## src/rtl/spart_tx_queue.sv

```systemverilog
`timescale 1ns/1ps
// Transmit queue between the processor send path and the SPART.
// Buffers byte/word entries and drains them one byte per cycle, low byte first.
module spart_tx_queue #(
    parameter int ADDR_W = 3,
    parameter int BYTE_W = 8
) (
    input  logic                clk,
    input  logic                rst,
    input  logic                push,
    input  logic [2*BYTE_W-1:0] push_data,
    input  logic                push_word,
    input  logic                flush,
    input  logic                spart_full,
    output logic                push_ready,
    output logic [ADDR_W:0]     count,
    output logic                empty,
    output logic                idle,
    output logic                overflow,
    output logic                send,
    output logic [BYTE_W-1:0]   send_data
);

    localparam int DEPTH   = 2 ** ADDR_W;
    localparam int ENTRY_W = 2 * BYTE_W + 1;

    typedef enum logic {
        IDLE,
        HI_PEND
    } state_t;

    state_t              state, state_next;
    logic [ENTRY_W-1:0]  mem [DEPTH];
    logic [ADDR_W-1:0]   wr_ptr, rd_ptr;
    logic [ADDR_W:0]     count_q;
    logic [BYTE_W-1:0]   held_hi, held_hi_next;
    logic [ENTRY_W-1:0]  head;
    logic                push_acc, pop, send_next;
    logic [BYTE_W-1:0]   send_data_next;

    // Status flags come only from registered state, never from inputs.
    assign push_ready = count_q < (ADDR_W+1)'(DEPTH);
    assign empty      = (count_q == '0);
    assign idle       = empty && (state == IDLE);
    assign count      = count_q;
    assign head       = mem[rd_ptr];
    assign push_acc   = push && push_ready && !flush;

    always_comb begin
        state_next     = state;
        held_hi_next   = held_hi;
        pop            = 1'b0;
        send_next      = 1'b0;
        send_data_next = send_data;
        if (!spart_full) begin
            case (state)
                HI_PEND: begin
                    send_next      = 1'b1;
                    send_data_next = held_hi;
                    state_next     = IDLE;
                end
                IDLE: begin
                    if (!empty) begin
                        pop            = 1'b1;
                        send_next      = 1'b1;
                        send_data_next = head[BYTE_W-1:0];
                        if (head[ENTRY_W-1]) begin
                            state_next   = HI_PEND;
                            held_hi_next = head[2*BYTE_W-1:BYTE_W];
                        end
                    end
                end
                default: ;
            endcase
        end
    end

    always_ff @(posedge clk) begin
        if (push_acc) begin
            mem[wr_ptr] <= {push_word, push_data};
        end
    end

    // Flush clears queue and serializer but keeps the sticky overflow flag.
    always_ff @(posedge clk) begin
        if (rst) begin
            wr_ptr    <= '0;
            rd_ptr    <= '0;
            count_q   <= '0;
            state     <= IDLE;
            held_hi   <= '0;
            overflow  <= 1'b0;
            send      <= 1'b0;
            send_data <= '0;
        end else begin
            if (push && !push_ready) begin
                overflow <= 1'b1;
            end
            if (flush) begin
                wr_ptr  <= '0;
                rd_ptr  <= '0;
                count_q <= '0;
                state   <= IDLE;
                send    <= 1'b0;
            end else begin
                state     <= state_next;
                held_hi   <= held_hi_next;
                send      <= send_next;
                send_data <= send_data_next;
                if (push_acc) begin
                    wr_ptr <= wr_ptr + 1'b1;
                end
                if (pop) begin
                    rd_ptr <= rd_ptr + 1'b1;
                end
                count_q <= count_q + (ADDR_W+1)'(push_acc) - (ADDR_W+1)'(pop);
            end
        end
    end

endmodule

```

## config.mk

```make
export PLATFORM = ihp-sg13g2
export DESIGN_NAME = spart_tx_queue
export DESIGN_NICKNAME = d
export VERILOG_FILES = /design/src/rtl/spart_tx_queue.sv
export SDC_FILE = /design/constraint.sdc
export NUM_CORES = 1
export LEC_CHECK = 0
export BUFFER_PORTS_ARGS = -buffer_cell sg13g2_buf_2
export CAP_MARGIN = 20
export CORE_ASPECT_RATIO = 0.5
export CORE_UTILIZATION = 50
export CTS_CLUSTER_DIAMETER = 80
export DETAILED_ROUTE_END_ITERATION = 10
export PLACE_DENSITY = 0.7
export SLEW_MARGIN = 20
export SYNTH_ARGS = -nofsm -noshare
export SYNTH_HDL_FRONTEND = slang
export SYNTH_SLANG_ARGS = --single-unit
```

## constraint.sdc

```tcl
create_clock -name clk -period 1.2 [get_ports clk]
set_input_delay 0.24 -clock clk [delete_from_list [all_inputs] [get_ports clk]]
set_output_delay 0.24 -clock clk [all_outputs]
set_load 0.01 [all_outputs]
```

# Yosys cells after proc, flatten, opt, wreduce, memory -nomap -nowiden
# Memories as Yosys holds them, arrays and structs flattened. A register that Yosys moved wholly into a read port is not among the register bits.
# Index checks and enable logic that the tools add are counted.
[totals] reg_bits=29 mem_bits_rw=136 input_bits=22 out_inout_bits=17 word_cells=43 memories=1
[op_classes] add_sub_neg=4 order_cmp=1 eq_ne=1 n_mux=13 bitwise_logic=4 n_reduce_logical=11
[mem_list] name="mem" words=8 word_bits=17 read_ports=1 rd_clocked_by_memory_dff=1 write_ports=1 line="33" source="logic [ENTRY_W-1:0] mem [DEPTH];"
[op_table] cell="case mux 8 bit (2 select lines)" count=1
[op_table] cell="2-to-1 mux 8 bit" count=1
[op_table] cell="2-to-1 mux 1 bit" count=7
[op_table] cell="adder 3 x 1 -> 3 bit (second input constant)" count=2
[op_table] cell="2-to-1 mux 3 bit" count=2
[op_table] cell="AND reduction 5 bit" count=1
[op_table] cell="adder 4 x 1 -> 4 bit" count=1
[op_table] cell="logical AND 1 bit" count=4
[op_table] cell="zero test 4 bit" count=1
[op_table] cell="less-than comparator 4 bit (second input constant)" count=1
[op_table] cell="NOT 1 bit" count=4
[op_table] cell="case mux 1 bit (2 select lines)" count=2
[op_table] cell="subtractor 4 x 1 -> 4 bit" count=1
[op_table] cell="AND reduction 3 bit" count=1
[op_table] cell="OR reduction 3 bit" count=1
[op_table] cell="zero test 1 bit" count=2
[op_table] cell="inequality test 2 bit (second input constant)" count=1
[op_table] cell="OR reduction 2 bit" count=1

# Longest topological paths before layout
# Gate-level depths: netlist (run 1).
[depth] depth_word=6 depth_mapped=8 ltp_nobuf=5

# Worst setup path before layout (run 1)
# Ideal clock, no wire load.
[synth_path] kind="register to register" from="register count_q[3], in the netlist count[3]" to="register send_data[3]" setup_time_ps=138 arrival_ps=1070 required_time_ps=1062 slack_ps=-8 path_stages_with_launch=8 n_path_buf=2 period_less_slack_ps=1208 path_cell_list="dfrbpq_1 nor4_2 nor2b_2 or3_1 buf_8 buf_16 a21oi_2 a221oi_1"
[synth_via] elab_chain_cells=3
[synth_rtl] element="start: declaration" line="35" source="logic [ADDR_W:0] count_q;"
[synth_rtl] element="start signal: assignment" line="116" source="count_q <= count_q + (ADDR_W+1)'(push_acc) - (ADDR_W+1)'(pop);"
[synth_rtl] element="zero test 4 bit" line="43" source="assign empty = (count_q == '0);"
[synth_rtl] element="named net empty" line="17" source="output logic empty,"
[synth_rtl] element="inequality test 2 bit (no source line)"
[synth_rtl] element="AND reduction 3 bit (no source line)"
[synth_rtl] element="end signal: assignment" line="109" source="send_data <= send_data_next;"
[synth_rtl] element="end: declaration" line="21" source="output logic [BYTE_W-1:0] send_data"
# The timed path passes the listed nets, and every way through them passes these cells.
# A chain may end at the register's enable or synchronous reset.

# Worst setup path in the final report (run 1)
[layout_path] from="register count_q[3], in the netlist count[3]" to="output idle"
[layout_via] elab_chain_cells=2
[layout_rtl] element="zero test 4 bit" line="43"
[layout_rtl] element="logical AND 1 bit" line="44" source="assign idle = empty && (state == IDLE);"
[layout_rtl] element="end: declaration" line="18" source="output logic idle,"
# Every way passes these cells.

==> results of run 1 <==
==> kinds of logic after synthesis <==
kind of cell,Yosys count,synth area share
buffers and inverters,68,0.0590
AO/OA/AOI/OAI,36,0.0247
AND/OR/NAND/NOR,96,0.0648
flip-flops,168,0.568
other,1,0.000501
XOR/XNOR,9,0.00902
multiplexers,183,0.273
==> flip-flops by register name, indices dropped and copies added, names as in the netlist, named ones only <==
name       count
state          1
count          4
held_hi        8
send           1
rd_ptr         3
send_data      8
overflow       1
wr_ptr         3
mem          136
==> synthesized netlist by cell type, drive strengths merged (3+ instances only) <==
cell | count | share of area
a21oi | 21 | 0.014
mux2 | 151 | 0.19
xor2 | 3 | 0.0030
mux4 | 32 | 0.084
nand2b | 12 | 0.0075
a221oi | 4 | 0.0040
nor3 | 3 | 0.0024
or3 | 7 | 0.0063
nor4 | 9 | 0.0090
nor2 | 14 | 0.0075
nor2b | 17 | 0.011
nand2 | 17 | 0.0088
o21ai | 10 | 0.0063
nand4 | 4 | 0.0030
xnor2 | 6 | 0.0060
buf | 60 | 0.056
inv | 8 | 0.0030
nand3 | 6 | 0.0038
dfrbpq | 168 | 0.57
==> per-layer routing <==
layer | up-vias | global-route usage | wire, um
Metal5 | - | 0 | 0
Metal4 | 0 | 0 | 176
Metal3 | 36 | 0.128 | 11200
Metal2 | 2165 | 0.176 | 12900
Metal1 | 2632 | - | -
==> repair_timing <==
item / 4_1_cts / 5_1_grt
pin swaps: 16 / 17
gates resized for setup: 27 / 61
endpoints found under the setup margin: 32 / 150
setup buffers: 15 / 12
hold endpoints to repair: 0 / 0
==> cell type report <==
| type | count | area, um^2 |
|---|---|---|
| timing repair buffer | 150 | 2410 |
| fill | 1173 | 9160 |
| sequential | 168 | 8240 |
| clock buffer | 50 | 1510 |
| multi-input combinational | 324 | 5500 |
| inverter | 8 | 43.5 |
| clock inverter | 8 | 43.5 |
| tie | 168 | 1220 |
==> metrics by stage <==
step	instances	TNS (ns)
after floorplan	728	0
after global placement	795	-3.20
after detailed placement	795	-4.27
after CTS	868	-0.847
after global routing	876	-16.00
final	876	-7.16
==> path summary, 6_finish.rpt <==
path                  from        end  slack (ns)
setup / recovery  count[3]       idle       -0.13
hold / removal         rst   overflow        0.05
setup reg to reg  count[3]  mem[6][7]       -0.12
hold reg to reg   overflow   overflow        0.29
==> power by group through the flow <==
stage / combinational (uW) / sequential [uW] / clock [uW]
detailed placement: 745 / 8150 / 0
floorplan: 583 / 8110 / 0
CTS: 781 / 8090 / 5890
finish: 833 / 8090 / 5880
global route: 909 / 8110 / 6190
global placement: 734 / 8140 / 0
==> impl_metrics.yaml, run 1 <==
outcome:
  status: "finished, violations left"
  violations: "max-fanout violations, negative setup slack"
drt:
  ant_nets: 0
  post_drt_wl_per_cell_um: 27.8
  via_count: 4833
  drt_iter0_markers: 151
  dr.pass1.iters: 4
  avgViaCountPerCell: 5.52
  drc_errors: 0
  drt_wl_total_um: 24300
pwr:
  p_sw_uw: 2370
  swShare: 0.160
  p_total_uw: 14800
  power_density_nw_per_um2: 780
  combPwrFrac: 0.056
  seqPwrFrac: 0.546
  p_int_uw: 12400
  ir_drop_mv: 5.40
  p_leak_uw: 0.750
  p_clk_frac: 0.397
min_path:
  worstHoldPathCells: 2
  hold_class: "input pin to flip-flop"
cells_and_area:
  design_area_um2: 19000
  nets: 891
  n_antenna_cell: 0
  drive_gt1_frac: 0.219
  final_cell_mix: "tiehi, dfrbpq_1, mux2_1, buf_8, buf_2"
  mostFrequentLayoutCell: "tiehi"
  final_util: 0.674
  area_growth_pct: 31.0
logic_synthesis:
  synth_cell_types: 37
  yosys_warnings: 1
  synth-seq-cells: 168
  ys_seq_area_frac: 0.568
  netlist_area_um2: 14500
  synth_area_per_cell_um2: 25.8
  ys.flop_type: "dfrbpq_1"
  syn_inst: 561
flow_run:
  max_cap_violations: 0
cts:
  clkSinkCount: 168
  cts_buffers: 49
  hold_buffers: 0
  worstSkewPairLatency_ns: 0.37
  cts.path.max_buffers: 3
  cts_tree: "done"
  cts.htree.levels: 5
  root_buffer: "buf_8"
  path_clk_slew_ns: 0.03
timing:
  worst_pin_slew_ns: 0.227
  hold_ws_ns: 0.0535
  slew_headroom: 0.910
  fin_crit_sh: 1.11
  hold_viol_final: 0
  fmax_mhz: 751
  drv_fanout: 1
  rsz0062_at_grt: "yes"
  finalMaxSlewViolations: 0
  setup_viol: 114
  postLayoutSetupSlackWorst_ns: -0.132
  fin_crit_ns: 1.33
  finClkSkew_ns: 0.00801
setup_path:
  cp_max_fo: 2
  slowest_stage: "dfrbpq_2"
  path_depth: 5
  cp_top_family: "simple AND/OR/NAND/NOR gates"
  path_cells: "buf_2, nor4_2, nor2b_2, buf_1, buf_2"
  critPathBufInv: 3
  cp.required_ns: 0.96
  end_kind: "output pin"
  crit_type: "flip-flop to output pin"
  cpMostUsedCell: "buf_2"
  startpoint_type: "flip-flop"
  worst_path_largest_cell_delay_ns: 0.18
  cp_data_arrival_time_ns: 1.09
  r2r_cells: 9
placement:
  dp_worst_setup_slack_ns: -0.103
  io_buffers: 38
  placed_area_um2: 16400
  dp.final_hpwl_um: 16500
  gp_congestion: 0.451
floorplanning:
  coreArea_um2: 28100
  initial_core_util: 0.515
  num_rows: 31
  pin_count: 39
  die_w_um: 276
  nWellTaps: 0
  die-area_um2: 42800
  die_h_um: 155
global_routing:
  grt_max_degree: 17
  antenna_found_initial: 0
  grt_pass1_wl_um: 36900
  grt_usage: 0.0746
  first_global_vias: 5309
  grt_overflow: 0
Note: power is estimated with default switching activity, not from simulation.
==> inputs of run 2 (changes only) <==
--- a/config.mk
+++ b/config.mk
@@ -11,7 +11,9 @@
 export CORE_UTILIZATION = 50
 export CTS_CLUSTER_DIAMETER = 80
 export DETAILED_ROUTE_END_ITERATION = 10
+export GPL_ROUTABILITY_DRIVEN = 0
 export PLACE_DENSITY = 0.7
+export RECOVER_POWER = 50
 export SLEW_MARGIN = 20
 export SYNTH_ARGS = -nofsm -noshare
 export SYNTH_HDL_FRONTEND = slang
==> run 2 against run 1 <==
Effect of this change: the flow still finishes with violations (max-fanout violations, negative setup slack); hold slack got worse by 0.00073 ns; worst setup slack got worse by 0.026 ns; fmax fell by 1.9%; routed wire length fell by 0.11%; sequential power barely moved; core utilization fell by 0.15 points; die area did not move; clock power barely moved; final cell count did not move; final area fell by 0.23%; global-route usage did not move; sequential share of layout area rose by 0.10 points; largest cell class unchanged; largest power group unchanged.
==> impl_metrics.yaml, run 2 (same netlist as run 1, synthesis figures left out) <==
cells_and_area:
  top_regs: "mem x136, held_hi x8, send_data x8"
  design_area_um2: 18900
  drive_gt1_frac: 0.201
  n_antenna_cell: 0
  final_cell_mix: "tiehi, dfrbpq_1, mux2_1, buf_8, buf_1"
  area_growth_pct: 30.7
  regMostFlops: "mem"
  nets: 891
  mostFrequentLayoutCell: "tiehi"
  largest_reg_flops: 136
cts:
  clkSinkCount: 168
  path_clk_slew_ns: 0.03
  worstSkewPairLatency_ns: 0.37
  cts.path.max_buffers: 3
  cts_buffers: 49
  cts_tree: "done"
  root_buffer: "buf_8"
  cts.htree.levels: 5
floorplanning:
  coreArea_um2: 28100
  die_w_um: 276
  pin_count: 39
  die-area_um2: 42800
  num_rows: 31
  nWellTaps: 0
  initial_core_util: 0.515
  die_h_um: 155
timing:
  slew_headroom: 0.910
  fin_crit_ns: 1.36
  rsz0062_at_grt: "yes"
  drv_fanout: 1
  hold_viol_final: 0
  fin_crit_sh: 1.13
  tns_ns: -10.41
  setup_viol: 121
  postLayoutSetupSlackWorst_ns: -0.158
  hold_ws_ns: 0.0528
  worst_pin_slew_ns: 0.227
  finalMaxSlewViolations: 0
  fmax_mhz: 737
  finClkSkew_ns: 0.00894
pwr:
  power_density_nw_per_um2: 782
  p_int_uw: 12400
  p_sw_uw: 2370
  ir_drop_mv: 5.38
  seqPwrFrac: 0.546
  combPwrFrac: 0.056
  p_total_uw: 14800
  p_leak_uw: 0.751
  swShare: 0.160
  p_clk_frac: 0.397
drt:
  via_count: 4813
  drc_errors: 0
  avgViaCountPerCell: 5.49
  dr.pass1.iters: 4
  drt_iter0_markers: 146
  post_drt_wl_per_cell_um: 27.7
  ant_nets: 0
  drt_wl_total_um: 24300
setup_path:
  critPathBufInv: 5
  cpMostUsedCell: "buf_1"
  cp_top_family: "buffers and inverters"
  slowest_stage: "dfrbpq_2"
  crit_type: "flip-flop to flip-flop"
  cp_max_fo: 8
  cp_data_arrival_time_ns: 1.60
  startpoint_type: "flip-flop"
  worst_path_largest_cell_delay_ns: 0.18
  cp.required_ns: 1.44
  end_kind: "flip-flop"
  path_cells: "buf_1, buf_1, nor2_2, and2_1, buf_2, nand4_1, buf_4, buf_16, mux2_1"
outcome:
  violations: "max-fanout violations, negative setup slack"
  status: "finished, violations left"
placement:
  placed_area_um2: 16400
  dp.final_hpwl_um: 16500
  dp_worst_setup_slack_ns: -0.103
  io_buffers: 38
global_routing:
  grt_overflow: 0
  grt_max_degree: 17
  grt_pass1_wl_um: 36900
  grt_usage: 0.0746
  antenna_found_initial: 0
  first_global_vias: 5309
flow_run:
  max_cap_violations: 0
min_path:
  hold_class: "input pin to flip-flop"
==> run 2: power groups by stage <==
stage                     clock (uW)  sequential, uW  combinational [uW]
after CTS                       5890            8090                 781
after global routing            6190            8110                 907
after detailed placement           0            8150                 745
after floorplan                    0            8110                 583
after global placement             0            8140                 734
final                           5880            8090                 830
==> run 2: worst reg2reg max path: cells and delay by family (launching register included) <==
kind / cells / stage delay [ns]
buf+inv: 5 / 0.50
flops: 1 / 0.18
mux: 1 / 0.13
simple gates: 3 / 0.41
==> run 2: area by class of cell <==
class                   instances  area, um^2
clock inverters                 8        43.5
flip-flops and latches        168        8240
repair buffers                150        2370
clock buffers                  50        1510
tie cells                     168        1220
inverters                       8        43.5
fillers                      1178        9200
multi-input cells             324        5490
==> run 2: path summary, 6_finish.rpt <==
| check | end | start | cells after the start | slack, ns |
|---|---|---|---|---|
| hold reg to reg | overflow | overflow | 2 | 0.29 |
| setup reg to reg | mem[6][7] | count[3] | 9 | -0.16 |
| hold / removal | overflow | rst | 2 | 0.05 |
| setup / recovery | mem[6][7] | count[3] | 9 | -0.16 |
==> run 2: layer usage <==
metal / track usage / part of all wire / routed length [um]
Metal5: 0 / 0 / 0
Metal3: 0.128 / 0.46 / 11200
Metal2: 0.176 / 0.53 / 12900
Metal4: 0 / 0.0074 / 179
==> run 2: stage by stage <==
step                std cells  utilization
detailed placement        795        0.583
finish                    876        0.673
CTS                       868        0.649
floorplan                 728            -
global route              876        0.673
global placement          795        0.583
==> run 2: timing repair <==
item,in CTS,in global routing
endpoints found under the setup margin,32,150
setup buffers,15,12
hold buffers,0,0
hold endpoints to repair,0,0
pin swaps,16,17
gates resized for setup,27,61
